[config.mk]
export PLATFORM = asap7
export DESIGN_NAME = simeck_round_engine_flat
export DESIGN_NICKNAME = d
export VERILOG_FILES = /design/src/rtl/simeck_round_engine_if.sv /design/src/rtl/simeck_round_engine.sv /design/src/flat_wrapper.sv
export SDC_FILE = /design/constraint.sdc
export NUM_CORES = 1
export LEC_CHECK = 0
export BUFFER_PORTS_ARGS = -buffer_cell BUFx2_ASAP7_75t_R
export CAP_MARGIN = 30
export CORE_ASPECT_RATIO = 0.75
export CORE_MARGIN = 1
export CORE_UTILIZATION = 40
export CORNER = TC
export DETAILED_ROUTE_END_ITERATION = 7
export GPL_ROUTABILITY_DRIVEN = 0
export PLACE_DENSITY = 0.65
export SYNTH_ARGS = -nofsm -noshare
export SYNTH_HDL_FRONTEND = slang
export SYNTH_SLANG_ARGS = --single-unit
[constraint.sdc]
# times in ps, capacitances in fF
create_clock -name clk -period 505 [get_ports clk]
set_input_delay 50.5 -clock clk [delete_from_list [all_inputs] [get_ports clk]]
set_output_delay 50.5 -clock clk [all_outputs]
set_load 5 [all_outputs]
[src/rtl/simeck_round_engine_if.sv]
// simeck_round_engine_if
//   Groups the block/key/result handshakes of the Simeck round engine.
//   master : host side (block buffer, key-schedule RAM, result consumer)
//   slave  : engine side
// Signals:
//   in_valid/in_ready, mode, in_l, in_r : input block handshake
//   rk_idx / rk                         : round-key lookup (combinational return)
//   out_valid/out_ready, out_l, out_r   : result handshake
//   busy                                : engine holds a block (RUN or DONE)
interface simeck_round_engine_if #(
  parameter int DATAW = 16,
  parameter int RKW   = 6
);
  logic             in_valid;
  logic             in_ready;
  logic             mode;
  logic [DATAW-1:0] in_l;
  logic [DATAW-1:0] in_r;
  logic [RKW-1:0]   rk_idx;
  logic [DATAW-1:0] rk;
  logic             out_valid;
  logic             out_ready;
  logic [DATAW-1:0] out_l;
  logic [DATAW-1:0] out_r;
  logic             busy;

  modport master (
    output in_valid, mode, in_l, in_r, rk, out_ready,
    input  in_ready, rk_idx, out_valid, out_l, out_r, busy
  );

  modport slave (
    input  in_valid, mode, in_l, in_r, rk, out_ready,
    output in_ready, rk_idx, out_valid, out_l, out_r, busy
  );
endinterface

[src/rtl/simeck_round_engine.sv]
// simeck_round_engine
//   Iterative Simeck encrypt/decrypt engine: one round per clock over a
//   2*DATAW block, with round keys fetched by index from an external store.
// Ports:
//   clk    : rising-edge clock
//   reset  : asynchronous active-low reset
//   abort  : (only with SIMECK_ABORT_EN defined) drop the current block
//   bus    : simeck_round_engine_if.slave (block in, key lookup, result out)
// Optional feature macro: SIMECK_ABORT_EN
//
// state  | meaning
// -------+-----------------------------------------------------------
// S_IDLE | waiting for an input block, in_ready high
// S_RUN  | one round per cycle, rk_idx = round counter
// S_DONE | result held on out_l/out_r with out_valid until out_ready
module simeck_round_engine #(
  parameter int DATAW   = 16,
  parameter int NROUNDS = 32,
  parameter int RKW     = 6
) (
  input  logic clk,
  input  logic reset,
`ifdef SIMECK_ABORT_EN
  input  logic abort,
`endif
  simeck_round_engine_if.slave bus
);

  typedef enum logic [1:0] {
    S_IDLE = 2'd0,
    S_RUN  = 2'd1,
    S_DONE = 2'd2
  } state_t;

  localparam logic [RKW-1:0] LAST_IDX = RKW'(NROUNDS - 1);

  state_t           state_q, state_d;
  logic [RKW-1:0]   cnt_q, cnt_d;
  logic [DATAW-1:0] l_q, l_d;
  logic [DATAW-1:0] r_q, r_d;
  logic             mode_q, mode_d;

  logic [DATAW-1:0] f_in;
  logic [DATAW-1:0] f_out;
  logic [DATAW-1:0] rnd_word;
  logic             last_round;
  logic             abort_req;

`ifdef SIMECK_ABORT_EN
  assign abort_req = abort;
`else
  assign abort_req = 1'b0;
`endif

  always_ff @(posedge clk or negedge reset) begin
    if (!reset) begin
      state_q <= S_IDLE;
      cnt_q   <= '0;
      l_q     <= '0;
      r_q     <= '0;
      mode_q  <= 1'b0;
    end else begin
      state_q <= state_d;
      cnt_q   <= cnt_d;
      l_q     <= l_d;
      r_q     <= r_d;
      mode_q  <= mode_d;
    end
  end

  // Single shared round datapath: encrypt mixes f(L) into R, decrypt mixes
  // f(R) into L, so only the operand selection depends on direction.
  always_comb begin
    f_in       = mode_q ? r_q : l_q;
    f_out      = (f_in & {f_in[DATAW-6:0], f_in[DATAW-1:DATAW-5]})
               ^ {f_in[DATAW-2:0], f_in[DATAW-1]};
    rnd_word   = (mode_q ? l_q : r_q) ^ f_out ^ bus.rk;
    last_round = mode_q ? (cnt_q == '0) : (cnt_q == LAST_IDX);

    state_d = state_q;
    cnt_d   = cnt_q;
    l_d     = l_q;
    r_d     = r_q;
    mode_d  = mode_q;

    case (state_q)
      S_IDLE: begin
        if (bus.in_valid) begin
          l_d     = bus.in_l;
          r_d     = bus.in_r;
          mode_d  = bus.mode;
          cnt_d   = bus.mode ? LAST_IDX : '0;
          state_d = S_RUN;
        end
      end
      S_RUN: begin
        if (mode_q) begin
          l_d = r_q;
          r_d = rnd_word;
        end else begin
          l_d = rnd_word;
          r_d = l_q;
        end
        // Counter holds on its final value instead of wrapping.
        if (last_round) begin
          state_d = S_DONE;
        end else begin
          cnt_d = mode_q ? (cnt_q - RKW'(1)) : (cnt_q + RKW'(1));
        end
      end
      S_DONE: begin
        if (bus.out_ready) begin
          state_d = S_IDLE;
        end
      end
      default: state_d = S_IDLE;
    endcase

    // Abort wins over out_ready and discards the block without presenting it.
    if (abort_req && (state_q != S_IDLE)) begin
      state_d = S_IDLE;
      l_d     = '0;
      r_d     = '0;
      cnt_d   = '0;
    end
  end

  assign bus.in_ready  = (state_q == S_IDLE);
  assign bus.out_valid = (state_q == S_DONE);
  assign bus.busy      = (state_q == S_RUN) || (state_q == S_DONE);
  assign bus.rk_idx    = (state_q == S_RUN) ? cnt_q : '0;
  // Intermediate round values never leave the block; outputs read zero
  // until the result is complete.
  assign bus.out_l     = (state_q == S_DONE) ? l_q : '0;
  assign bus.out_r     = (state_q == S_DONE) ? r_q : '0;

endmodule

[src/flat_wrapper.sv]
// flat-port wrapper written by rule: the top's interface ports become plain ports
module simeck_round_engine_flat 
#(
  parameter int DATAW   = 16,
  parameter int NROUNDS = 32,
  parameter int RKW     = 6
)
  (clk, reset, bus_in_valid, bus_mode, bus_in_l, bus_in_r, bus_rk, bus_out_ready, bus_in_ready, bus_rk_idx, bus_out_valid, bus_out_l, bus_out_r, bus_busy);
  simeck_round_engine_if #(.DATAW(DATAW), .RKW(RKW)) bus_i ();
  input  logic clk;
  input  logic reset;
  input wire logic [$bits(bus_i.in_valid)-1:0] bus_in_valid;
  input wire logic [$bits(bus_i.mode)-1:0] bus_mode;
  input wire logic [$bits(bus_i.in_l)-1:0] bus_in_l;
  input wire logic [$bits(bus_i.in_r)-1:0] bus_in_r;
  input wire logic [$bits(bus_i.rk)-1:0] bus_rk;
  input wire logic [$bits(bus_i.out_ready)-1:0] bus_out_ready;
  output wire logic [$bits(bus_i.in_ready)-1:0] bus_in_ready;
  output wire logic [$bits(bus_i.rk_idx)-1:0] bus_rk_idx;
  output wire logic [$bits(bus_i.out_valid)-1:0] bus_out_valid;
  output wire logic [$bits(bus_i.out_l)-1:0] bus_out_l;
  output wire logic [$bits(bus_i.out_r)-1:0] bus_out_r;
  output wire logic [$bits(bus_i.busy)-1:0] bus_busy;
  assign bus_i.in_valid = bus_in_valid;
  assign bus_i.mode = bus_mode;
  assign bus_i.in_l = bus_in_l;
  assign bus_i.in_r = bus_in_r;
  assign bus_i.rk = bus_rk;
  assign bus_i.out_ready = bus_out_ready;
  assign bus_in_ready = bus_i.in_ready;
  assign bus_rk_idx = bus_i.rk_idx;
  assign bus_out_valid = bus_i.out_valid;
  assign bus_out_l = bus_i.out_l;
  assign bus_out_r = bus_i.out_r;
  assign bus_busy = bus_i.busy;
  simeck_round_engine #(.DATAW(DATAW), .NROUNDS(NROUNDS), .RKW(RKW)) u_core (.clk(clk), .reset(reset), .bus(bus_i));
endmodule
## Word level (Yosys, flattened, before mapping)

Cells that the tools add are included.

| cells by class | value |
|---|---|
| add/subtract/negate cells | 2 |
| equality and inequality tests | 7 |
| muxes and demuxes | 21 |
| bitwise gates (word level) | 4 |
| reductions and logical operators | 8 |

Operator list:

| kind | count |
|---|---|
| $mux 16 | 8 |
| $pmux 16 s2 | 2 |
| $xor 16x16->16 | 3 |
| $mux 6 | 4 |
| $and 16x16->16 | 1 |
| $pmux 6 s2 | 1 |
| $add 6x1->6 const B | 1 |
| $eq 6x5->1 const B | 1 |
| $logic_not 6->1 | 1 |
| $mux 2 | 3 |
| $ne 2x2->1 const B | 3 |
| $pmux 2 s3 | 1 |
| $reduce_and 3->1 | 2 |
| $sub 6x1->6 const B | 1 |
| $mux 5 | 1 |
| $reduce_and 2->1 | 2 |
| $eq 2x1->1 const B | 1 |
| $eq 2x2->1 const B | 1 |
| $logic_not 2->1 | 1 |
| $ne 2x1->1 const B | 1 |
| $reduce_bool 2->1 | 1 |
| $logic_or 1x1->1 | 1 |
| $mux 1 | 1 |

| word-level totals | value |
|---|---|
| register bits after elaboration | 41 |
| input bits | 53 |
| output and inout port bits | 41 |
| logic and storage cells | 47 |

## Longest topological paths before layout

Gate-level depths: netlist of the first run.

| depth | value |
|---|---|
| depth in word-level cells | 7 |
| gate-level depth with buffers | 8 |
| depth with buffers taken out | 6 |

## Worst setup path before layout of the first run

OpenSTA, ideal clock, no wires.

| path | value |
|---|---|
| path type | register to register |
| start point | register u_core.mode_q |
| end point | register u_core.l_q[4] |
| library setup time | 28.0 ps |
| arrival | 260.9 ps |
| data required time | 477.0 ps |
| setup slack | 216.1 ps |
| stages on the path, launching flop included | 8 |
| buffers on the path | 1 |
| clock period less this slack | 288.9 ps |
| path through | DFFASRHQNx1 > BUFx6f > AND2x2 > AO21x1 > OR3x1 > AND4x1 > OR3x1 > OAI21x1 |

| on the way | value |
|---|---|
| word-level cells in the longest chain between the ends | 7 |
| elaborated cells between the ends (all ways) | 8 |
| classes of those cells | 4 x mux; 4 x bitwise |

RTL lines:

| element | line | RTL |
|---|---|---|
| start: declaration | simeck_round_engine.sv:41 | `logic mode_q, mode_d;` |
| start signal: assignment | simeck_round_engine.sv:67 | `mode_q <= mode_d;` |
| $mux 16 | simeck_round_engine.sv:74 | `f_in = mode_q ? r_q : l_q;` |
| $and 16x16->16 | simeck_round_engine.sv:75 | `f_out = (f_in & {f_in[DATAW-6:0], f_in[DATAW-1:DATAW-5]})` |
| $xor 16x16->16 | simeck_round_engine.sv:76 | `^ {f_in[DATAW-2:0], f_in[DATAW-1]};` |
| $xor 16x16->16 (2 in series) | simeck_round_engine.sv:77 | `rnd_word = (mode_q ? l_q : r_q) ^ f_out ^ bus.rk;` |
| $mux 16 * | simeck_round_engine.sv:97 | `if (mode_q) begin` |
| $pmux 16 s2 * | simeck_round_engine.sv:86 | `case (state_q)` |
| end signal: assignment | simeck_round_engine.sv:65 | `l_q <= l_d;` |
| end: declaration | simeck_round_engine.sv:39 | `logic [DATAW-1:0] l_q, l_d;` |

Every way passes the cells marked *; elsewhere a longest branch is shown, timed or not.
A chain may end at the register's enable or synchronous reset.

## Worst setup path in the final report of the first run

| path | value |
|---|---|
| start point | register u_core.state_q[0] |
| end point | output port bus_rk_idx[4] |

| on the way | value |
|---|---|
| word-level cells in the longest chain between the ends | 2 |

RTL lines:

| element | line | RTL |
|---|---|---|
| start: declaration | simeck_round_engine.sv:37 | `state_t state_q, state_d;` |
| start signal: assignment | simeck_round_engine.sv:63 | `state_q <= state_d;` |
| $eq 2x1->1 | simeck_round_engine.sv:131 | `assign bus.rk_idx = (state_q == S_RUN) ? cnt_q : '0;` |
| $mux 6 | simeck_round_engine.sv:131 |  |
| end: declaration | flat_wrapper.sv:19 | `output wire logic [$bits(bus_i.rk_idx)-1:0] bus_rk_idx;` |

No other way between the ends.

==> metrics.csv, run 1 <==
stage,metric,value,unit
run_status,status,"complete, no violations",
global_routing,grt-ovfl-total,0,
yosys,syn_inst,519,
timing,relSlewSlack,30.0,%
timing,setup_violations,0,
detailed_routing,via_per_inst,7.72,
timing,worstMarginPinSlew,224,ps
clock_tree,clkLatencyLatePin,59,ps
clock_tree,cts_buffer_depth,2,
yosys,synth_seq_cells,41,
global_routing,grt_pass1_vias,4928,
detailed_routing,first_pass_iters,4,
finish,nets,668,
floorplan,initial_core_util,41.1,%
timing,period_share,91.0,%
power_and_ir_drop,swShare,47.2,%
hold_path,hold_class,in2reg,
yosys,seq_area_frac_synth,25.0,%
floorplan,num_rows,39,
yosys,avgSynthCellArea,0.120,µm²
timing,setup_ws,45.7,ps
hold_path,holdPathEnd,u_core.state_q[1],
critical_path,path_max_fanout,23,
clock_tree,cts-root-buf,BUFx4,
flow_run,drv_cap,0,
detailed_routing,drtIter0Drc,146,
place,portBuffers,93,
timing,final.min_clock_period,459,ps
critical_path,required,455,ps
timing,rsz0062_at_grt,false,
hold_path,holdPathStages,3,
power_and_ir_drop,seqPwrFrac,22.0,%
hold_path,worstHoldStart,bus_out_ready,
clock_tree,cts_tree,built,
yosys,ys_types,32,
timing,hold-worst-slack,11.7,ps
finish,layout-drive-gt1-share,31.2,%
clock_tree,clk_pin_slew_worst_paths,28,ps
clock_tree,cts-resized-gates,0,
finish,diodes,0,
detailed_routing,drtAntennaViolNets,0,
critical_path,criticalPathCategory,reg2out,
power_and_ir_drop,power.leakage,49.5,nW
critical_path,reg2reg_to,u_core.l_q[14],
clock_tree,htree_levels,2,
critical_path,crit_path_end_kind,output pin,
critical_path,critPathLaunchType,flip-flop,
power_and_ir_drop,p_per_area,18100,mW/mm²
floorplan,dieArea,210,µm²
global_routing,track_usage,9.38,%
timing,setup-tns-final,0,ps
global_routing,grt_pass1_wl,2520,µm
finish,final_core_util,46.5,%
critical_path,r2r_setup_slack,117,ps
finish,syn_to_final_growth,13.3,%
detailed_routing,wl_per_cell,2.36,µm
global_routing,grt_max_degree,69,
detailed_routing,drc,0,
timing,finalMaxSlewViolations,0,
floorplan,core,151,µm²
timing,max_freq,2180,MHz
critical_path,r2r-start,u_core.mode_q,
floorplan,die_w,16.4,µm
power_and_ir_drop,pwr-share-clk,4.9,%
clock_tree,holdBufCountCts,0,
floorplan,die_y,12.8,µm
timing,hold_violations,0,
critical_path,crit_arrival,409,ps
detailed_routing,drt-total-wl,1640,µm
place,dp_slack,117,ps
yosys,async_reset_ff_share,100,%
yosys,synthFlopType,DFFASRHQNx1,
power_and_ir_drop,intPower,672,µW
yosys,yosys_warnings,1,
place,hpwl,1150,µm
clock_tree,clock-sinks,41,
clock_tree,post_cts.repair.setup_buffers,0,
timing,finClkSkew,4.51,ps
power_and_ir_drop,worst_ir_drop_vdd,0.00464,V
power_and_ir_drop,pwr-share-comb,73.0,%
detailed_routing,dr_total_vias,5359,
power_and_ir_drop,p_sw,601,µW
power_and_ir_drop,total_power,1.27,mW
clock_tree,cts_buffers,5,
yosys,synth_area,62.2,µm²
floorplan,pin_count,94,
critical_path,rr_worst_depth,7,
==> synth_stat cells (14+ instances only) <==
cell         count  area (µm²)
AOI21x1         14        1.63
XOR2x2          15        2.41
BUFx2           44        3.21
AO21x1          47        4.11
XNOR2x2         17        2.73
NOR2x1          29        2.54
DFFASRHQNx1     41        15.5
AO32x1          15        1.75
AO221x1         22        3.21
OAI21x1         21        2.45
INVx1           55        2.41
AND2x2          29        2.54
AND3x1          40        3.50
OR3x1           42        3.67
==> flip-flops by register name, indices dropped and copies added, names as in the netlist <==
register        cells
u_core.l_q         16
u_core.r_q         16
u_core.cnt_q        6
u_core.state_q      2
u_core.mode_q       1
==> critical path: stages (launching register included) <==
cell         delay, ps
DFFASRHQNx1         63
INVx1               66
NAND2x1            140
NOR2x1              37
BUFx2               38
==> per-stage QoR <==
step	area (µm²)	std cells
3_5_place_dp	69.6	686
3_3_place_gp	69.6	686
6_report	70.4	694
2_1_floorplan	63.9	559
4_1_cts	70.4	694
5_1_grt	70.4	694
==> final cells by class <==
| type | instances | area (µm²) |
|---|---|---|
| sequential | 41 | 15.5 |
| clock buffer | 7 | 0.758 |
| tie | 41 | 1.79 |
| clock inverter | 1 | 0.0729 |
| multi-input combinational | 372 | 40.3 |
| tap | 78 | 2.27 |
| timing repair buffer | 98 | 7.22 |
| inverter | 56 | 2.46 |
| fill | 842 | 80.8 |
==> logic make-up (layout without fill, tap and decap cells) <==
kind of cell | after synthesis | after routing | share of synthesized area (%)
xor+xnor | 36 | 36 | 9.38
buf+inv | 105 | 162 | 10.1
simple gates | 187 | 187 | 27.8
other cells | 1 | 41 | 0.0704
compound gates | 149 | 149 | 27.6
flops | 41 | 41 | 25.0
==> power by group through the flow <==
stage / combinational, mW / sequential (mW) / clock (mW)
finish: 0.930 / 0.281 / 0.0626
global route: 0.971 / 0.286 / 0.0649
CTS: 0.926 / 0.279 / 0.0627
detailed placement: 0.924 / 0.282 / 0
global placement: 0.914 / 0.281 / 0
floorplan: 0.899 / 0.231 / 0
==> metal layers <==
metal | wire [µm] | track usage (%) | share of wire [%]
M7 | 0 | 0 | 0
M6 | 0 | 0 | 0
M5 | 56 | 2.20 | 3.4
M4 | 201 | 2.93 | 12
M3 | 756 | 17.8 | 46
M2 | 621 | 23.1 | 38
==> cell usage in the layout, fill, tap and decap left out, types with 21 or more instances in the layout <==
cell type	Yosys	layout
AO221x1	22	22
AND2x2	29	29
BUFx2	44	94
NOR2x1	29	29
OAI21x1	21	21
AO21x1	47	47
INVx1	55	55
DFFASRHQNx1	41	41
TIEHIx1	1	41
AND3x1	40	40
OR3x1	42	42
==> how the worst max path moves through the flow <==
stage | startpoint | end | slack [ps]
finish | u_core.state_q[0] | bus_rk_idx[4] | 46
global route | u_core.state_q[0] | bus_rk_idx[4] | 25
CTS | u_core.state_q[0] | bus_rk_idx[4] | 50
detailed placement | u_core.state_q[0] | bus_rk_idx[4] | 117
global placement | u_core.state_q[0] | bus_rk_idx[4] | 125
floorplan | u_core.mode_q | u_core.l_q[4] | 216
Power figures use the tool's default switching activity.
==> run 2, diff against run 1 <==
ABC_CLOCK_PERIOD_IN_PS = 505   (was not set)
CTS_BUF_LIST = BUFx4_ASAP7_75t_R   (was not set)
==> run 2 against run 1 <==
Net effect: clock skew increased by 0.13 ps; total power decreased by 0.33%; utilization decreased by 0.058 points; register-to-register slack about the same; first-iteration DRC count increased by 15%; sequential cell count unchanged; clock power decreased by 7.3%; sequential power about the same; design area decreased by 0.12%; critical path depth unchanged; critical path type unchanged; largest power group unchanged.
==> metrics.csv, run 2 (synthesis results as in run 1) <==
stage,metric,value,unit,change
clock_tree,cts-resized-gates,0,,unchanged
flow_run,drv_cap,0,,unchanged
hold_path,hold_class,in2reg,,
critical_path,crit_path_end_kind,output pin,,
critical_path,criticalPathCategory,reg2out,,
place,hpwl,1150,µm,unchanged
clock_tree,cts_buffer_depth,2,,unchanged
clock_tree,holdBufCountCts,0,,unchanged
timing,finalMaxSlewViolations,0,,unchanged
global_routing,grt_pass1_vias,4933,,+0.10%
timing,hold-worst-slack,11.6,ps,-0.0264 ps
floorplan,core,151,µm²,unchanged
timing,rsz0062_at_grt,false,,
power_and_ir_drop,intPower,668,µW,-0.67%
detailed_routing,wl_m2,611,µm,-1.6%
hold_path,holdPathEnd,u_core.state_q[1],,
floorplan,initial_core_util,41.1,%,unchanged
timing,worstMarginPinSlew,225,ps,+0.766 ps
critical_path,critPathSlowestCell,NAND2x1,,
place,dp.cells,686,,unchanged
place,portBuffers,93,,unchanged
critical_path,crit_path_cell_trace,INVx1 -> NAND2x1 -> NOR2x1 -> BUFx2,,
timing,setup_violations,0,,unchanged
critical_path,r2r-start,u_core.mode_q,,
clock_tree,clock-sinks,41,,unchanged
clock_tree,htree_levels,2,,unchanged
finish,layout-drive-gt1-share,31.2,%,unchanged
finish,final_core_util,46.5,%,-0.058 points
global_routing,track_usage,9.39,%,+0.010 points
timing,hold_violations,0,,unchanged
critical_path,crit_arrival,409,ps,about the same
finish,syn_to_final_growth,13.1,%,
timing,max_freq,2180,MHz,about the same
finish,diodes,0,,unchanged
detailed_routing,drtAntennaViolNets,0,,unchanged
detailed_routing,drtIter0Drc,168,,+15%
clock_tree,post_cts.repair.setup_buffers,0,,unchanged
finish,final_common_cell,BUFx2,,
critical_path,path_buf_inv,2,,unchanged
power_and_ir_drop,p_sw,601,µW,about the same
clock_tree,cts-root-buf,BUFx4,,
detailed_routing,wl_per_cell,2.35,µm,about the same
detailed_routing,dr_total_vias,5342,,-0.32%
critical_path,r2r_setup_slack,118,ps,about the same
critical_path,slowest_delay,140,ps,about the same
critical_path,cp_top_family,simple AND/OR/NAND/NOR gates,,
critical_path,rr_worst_depth,7,,unchanged
finish,reg_top3,"u_core.l_q x16, u_core.r_q x16, u_core.cnt_q x6",,
critical_path,path_max_fanout,23,,unchanged
clock_tree,cts_tree,built,,
hold_path,holdPathStages,3,,unchanged
power_and_ir_drop,seqPwrFrac,22.1,%,about the same
critical_path,crit_cells,4,,unchanged
floorplan,dieArea,210,µm²,unchanged
timing,final.min_clock_period,459,ps,+0.140 ps
global_routing,grt_max_degree,69,,unchanged
clock_tree,clk_pin_slew_worst_paths,28,ps,about the same
power_and_ir_drop,pwr-share-clk,4.6,%,-0.3 points
detailed_routing,route.m3.wl,763,µm,+0.93%
finish,nets,668,,unchanged
timing,setup-tns-final,0,ps,unchanged
floorplan,pin_count,94,,unchanged
hold_path,worstHoldStart,bus_out_ready,,
critical_path,reg2reg_to,u_core.l_q[14],,
clock_tree,cts_buffers,5,,unchanged
detailed_routing,first_pass_iters,4,,unchanged
run_status,status,"complete, no violations",,
detailed_routing,wl_m4,204,µm,+1.5%
finish,layout_common_cells,"BUFx2, INVx1, AO21x1",,
detailed_routing,drt-total-wl,1630,µm,about the same
global_routing,grt_pass1_wl,2520,µm,+0.16%
clock_tree,clkLatencyLatePin,59,ps,about the same
power_and_ir_drop,swShare,47.4,%,+0.18 points
power_and_ir_drop,worst_ir_drop_vdd,0.00465,V,+0.14%
detailed_routing,via_per_inst,7.70,,-0.32%
timing,finClkSkew,4.63,ps,+0.128 ps
power_and_ir_drop,pwr-share-comb,73.3,%,+0.3 points
global_routing,grt-ovfl-total,0,,unchanged
critical_path,required,455,ps,about the same
finish,finalNonFillerCells,694,,unchanged
floorplan,num_rows,39,,unchanged
power_and_ir_drop,power.leakage,49.4,nW,-0.28%
timing,relSlewSlack,29.8,%,-0.24 points
power_and_ir_drop,p_per_area,18000,mW/mm²,-0.21%
critical_path,critPathLaunchType,flip-flop,,
floorplan,die_w,16.4,µm,unchanged
timing,period_share,91.0,%,about the same
detailed_routing,drc,0,,unchanged
floorplan,die_y,12.8,µm,unchanged
-- run 2: power groups by stage --
stage | clock network, mW | logic (mW) | registers [mW]
floorplan | 0 | 0.899 | 0.231
global placement | 0 | 0.914 | 0.281
detailed placement | 0 | 0.924 | 0.282
CTS | 0.0584 | 0.926 | 0.279
global route | 0.0608 | 0.971 | 0.286
finish | 0.0580 | 0.931 | 0.280
-- run 2: final cells by class --
type	instances	area [µm²]
clock inverters	2	0.131
inverters	56	2.46
fillers	844	80.9
flip-flops and latches	41	15.5
multi-input cells	372	40.3
clock buffers	6	0.612
tie cells	41	1.79
repair buffers	98	7.22
well taps	78	2.27
-- run 2: through the flow --
stage / power, mW / setup WS (ps) / area [µm²]
finish: 1.27 / 45.5 / 70.3
global route: 1.32 / 25.0 / 70.3
CTS: 1.26 / 50.4 / 70.3
detailed placement: 1.21 / 117 / 69.6
global placement: 1.19 / 125 / 69.6
floorplan: 1.13 / 216 / 63.9
-- run 2: worst min-delay path, cell delays in order --
cell and delay (ps):
BUFx2 13, INVx1 6, AO32x1 18
-- run 2: metal layers --
layer / global-route usage [%] / part of all wire (%) / vias up
M1: - / - / 1969
M2: 23.1 / 37 / 2905
M3: 17.9 / 47 / 405
M4: 2.93 / 12 / 63
M5: 2.08 / 3.3 / 0
M6: 0 / 0 / 0
M7: 0 / 0 / -
-- run 2: worst max path at each step --
stage,startpoint,end,slack (ps)
finish,u_core.state_q[0],bus_rk_idx[4],46
global route,u_core.state_q[0],bus_rk_idx[4],25
CTS,u_core.state_q[0],bus_rk_idx[4],50
detailed placement,u_core.state_q[0],bus_rk_idx[4],117
global placement,u_core.state_q[0],bus_rk_idx[4],125
floorplan,u_core.mode_q,u_core.l_q[4],216
==> run 3, diff against run 2 <==
ABC_AREA = 1   (was not set)
PLACE_DENSITY = 0.64   (was 0.65)
==> run 3 against run 2 <==
Net effect: the flow now finishes with violations (max-slew violations); sequential cell count did not move; cell count grew 38%; wire length grew 12%; via count increased by 22%; synthesized cell count rose by 46%; critical path depth up 5; clock-buffer cell count unchanged; utilization is 2.2 points lower; total power is 40% higher; critical endpoint is now u_core.l_q[0].
==> metrics.csv, run 3 <==
stage,metric,value,unit,change
floorplan,core,217,µm²,+43%
finish,diodes,0,,unchanged
yosys,yosys_warnings,1,,unchanged
detailed_routing,route.m3.wl,805,µm,+5.5%
detailed_routing,via_per_inst,6.77,,-12%
timing,final.min_clock_period,490,ps,+30.3 ps
yosys,synthFlopType,DFFASRHQNx1,,
timing,finalMaxSlewViolations,53,,+53
detailed_routing,drt-total-wl,1830,µm,+12%
power_and_ir_drop,p_per_area,18500,mW/mm²,+2.7%
timing,relSlewSlack,-22.2,%,-52 points
clock_tree,post_cts.repair.setup_buffers,0,,unchanged
detailed_routing,drtIter0Drc,120,,-29%
yosys,syn_inst,758,,+46%
clock_tree,htree_levels,2,,unchanged
global_routing,grt-ovfl-total,0,,unchanged
finish,reg_top3,"u_core.l_q x16, u_core.r_q x16, u_core.cnt_q x6",,
critical_path,criticalPathCategory,reg2reg,,
power_and_ir_drop,total_power,1.78,mW,+40%
place,portBuffers,93,,unchanged
run_status,status,finished with violations,,
run_status,violations,max-slew violations,,
clock_tree,cts_buffers,5,,unchanged
critical_path,r2r-start,u_core.mode_q,,
finish,layout-drive-gt1-share,22.3,%,-8.9 points
yosys,yosysTopAreaCell,NAND2x1,,
hold_path,hold_class,in2reg,,
global_routing,grt_max_degree,95,,+38%
critical_path,required,548,ps,+94 ps
clock_tree,cts-root-buf,BUFx4,,
floorplan,die_w,19.1,µm,+17%
detailed_routing,first_pass_iters,3,,-1
place,hpwl,1400,µm,+22%
timing,max_freq,2040,MHz,-6.2%
yosys,synth.top_cell.area_share,18.2,%,-6.8 points
timing,hold_violations,0,,unchanged
finish,nFillCells,1214,,+44%
yosys,ys_types,33,,+3.1%
global_routing,track_usage,7.96,%,-1.4 points
global_routing,grt_pass1_vias,5902,,+20%
critical_path,path_max_fanout,94,,+310%
floorplan,initial_core_util,40.6,%,-0.48 points
yosys,yosysMostFrequentCell,NAND2x1,,
place,dp.cells,952,,+39%
floorplan,num_rows,47,,+21%
yosys,synth_area,87.9,µm²,+41%
clock_tree,cts_tree,built,,
yosys,avgSynthCellArea,0.116,µm²,-3.1%
timing,period_share,97.0,%,+6.0 points
finish,design_area,95.9,µm²,+36%
yosys,async_reset_ff_share,100,%,unchanged
critical_path,crit_arrival,533,ps,+124 ps
timing,setup-tns-final,0,ps,unchanged
yosys,synth_area_leaders,"NAND2x1, DFFASRHQNx1, OAI21x1",,
detailed_routing,wl_per_cell,1.90,µm,-19%
detailed_routing,drtAntennaViolNets,0,,unchanged
critical_path,critPathLaunchType,flip-flop,,
clock_tree,clk_pin_slew_worst_paths,25,ps,-3 ps
power_and_ir_drop,power.leakage,61.9,nW,+25%
floorplan,pin_count,94,,unchanged
finish,syn_to_final_growth,9.07,%,
timing,rsz0062_at_grt,false,,
detailed_routing,wl_m2,827,µm,+35%
floorplan,die_y,14.8,µm,+16%
clock_tree,clock-sinks,41,,unchanged
detailed_routing,wl_m4,144,µm,-29%
finish,final_common_cell,NAND2x1,,
yosys,synth_seq_cells,41,,unchanged
yosys,synth_commonest_cells,"NAND2x1, INVx1, OAI21x1, AOI21x1, DFFASRHQNx1",,
detailed_routing,drc,0,,unchanged
finish,layout_common_cells,"NAND2x1, INVx1, BUFx2",,
detailed_routing,dr_total_vias,6498,,+22%
finish,nets,918,,+37%
floorplan,dieArea,284,µm²,+35%
finish,final_core_util,44.3,%,-2.2 points
power_and_ir_drop,worst_ir_drop_vdd,0.00398,V,-14%
clock_tree,clkLatencyLatePin,61,ps,about the same
place,dpl_cell_area,95.2,µm²,+37%
critical_path,crit_path_end_kind,flip-flop,,
timing,setup_violations,0,,unchanged
flow_run,drv_cap,0,,unchanged
hold_path,worstHoldStart,bus_out_ready,,
critical_path,crit_path_start,u_core.mode_q,,
timing,finClkSkew,5.48,ps,+0.846 ps
finish,finalNonFillerCells,960,,+38%
clock_tree,holdBufCountCts,0,,unchanged
clock_tree,cts_buffer_depth,2,,unchanged
global_routing,grt_pass1_wl,2960,µm,+17%
yosys,seq_area_frac_synth,17.7,%,-7.3 points
timing,worstMarginPinSlew,391,ps,+166 ps
clock_tree,cts-resized-gates,0,,unchanged
-- run 3: cell count changes in the layout (fill, tap and decap cells not counted), sizes merged, moves of 10 or more --
cell	previous run	this run
AND2	29	4
AO21	48	35
AO221	23	0
AO32	15	0
AOI21	14	72
INV	58	105
NAND2	13	199
NAND3	2	15
NOR2	29	64
NOR3	7	22
OA211	10	0
OAI21	21	83
OR3	42	1
-- run 3: final timing paths --
check | to | slack, ps | cells past startpoint
max | u_core.l_q[0] | 15 | 9
min | u_core.state_q[1] | 14 | 3
max reg2reg | u_core.l_q[0] | 15 | 9
min reg2reg | u_core.cnt_q[0] | 80 | 1
max in group asynchronous | u_core.state_q[0] | 439 | 1
min in group asynchronous | u_core.r_q[10] | 24 | 1
-- run 3: per-stage QoR --
step,hold slack [ps],worst slack (ps)
after floorplan,29.3,224
after global placement,80.3,97.0
after detailed placement,80.1,91.5
after CTS,12.3,83.8
after global routing,11.7,70.0
final,13.7,15.2
-- run 3: cell families after synthesis --
logic type / synth area share [%]
AOI/OAI and AO/OA: 24.5
xor gates and xnor gates: 6.27
adders and majority gates: 0.149
buffers and inverters: 10.9
DFF: 17.7
other: 0.0497
and+or+nand+nor: 40.4
-- run 3: report_power, final --
part | switching (mW) | leakage [nW] | total [mW] | internal (mW)
Sequential | 0.0665 | 7.29 | 0.242 | 0.176
Clock | 0.0367 | 0.844 | 0.0595 | 0.0228
Combinational | 0.964 | 53.8 | 1.48 | 0.512
-- run 3: cell type report --
cell class                      instances  area, µm²  share of cell area [%]
Multi-Input combinational cell        573       62.7                    65.4
Timing Repair Buffer                  100       7.74                    8.07
Inverter                              103       4.62                    4.82
Clock buffer                            6      0.612                   0.638
Sequential cell                        41       15.5                    16.2
Clock inverter                          2      0.131                   0.137
Tap cell                               94       2.74                    2.86
Tie cell                               41       1.79                    1.87
-- run 3: routing by layer --
metal / vias up / track usage, % / part of all wire [%]
M1: 2570 / - / -
M5: 0 / 1.65 / 2.7
M7: - / 0 / 0
M4: 54 / 2.04 / 7.9
M3: 302 / 14.2 / 44
M6: 0 / 0 / 0
M2: 3572 / 21.0 / 45
-- run 3: critical path: stages, from the launching register on --
cell and delay (ps):
DFFASRHQNx1 81, BUFx6f 49, NOR2x1 75, INVx1 41, NAND2x2 23, NAND3x1 24, AOI21x1 14, NOR2x1 18
AOI21x1 13, OAI21x1 20
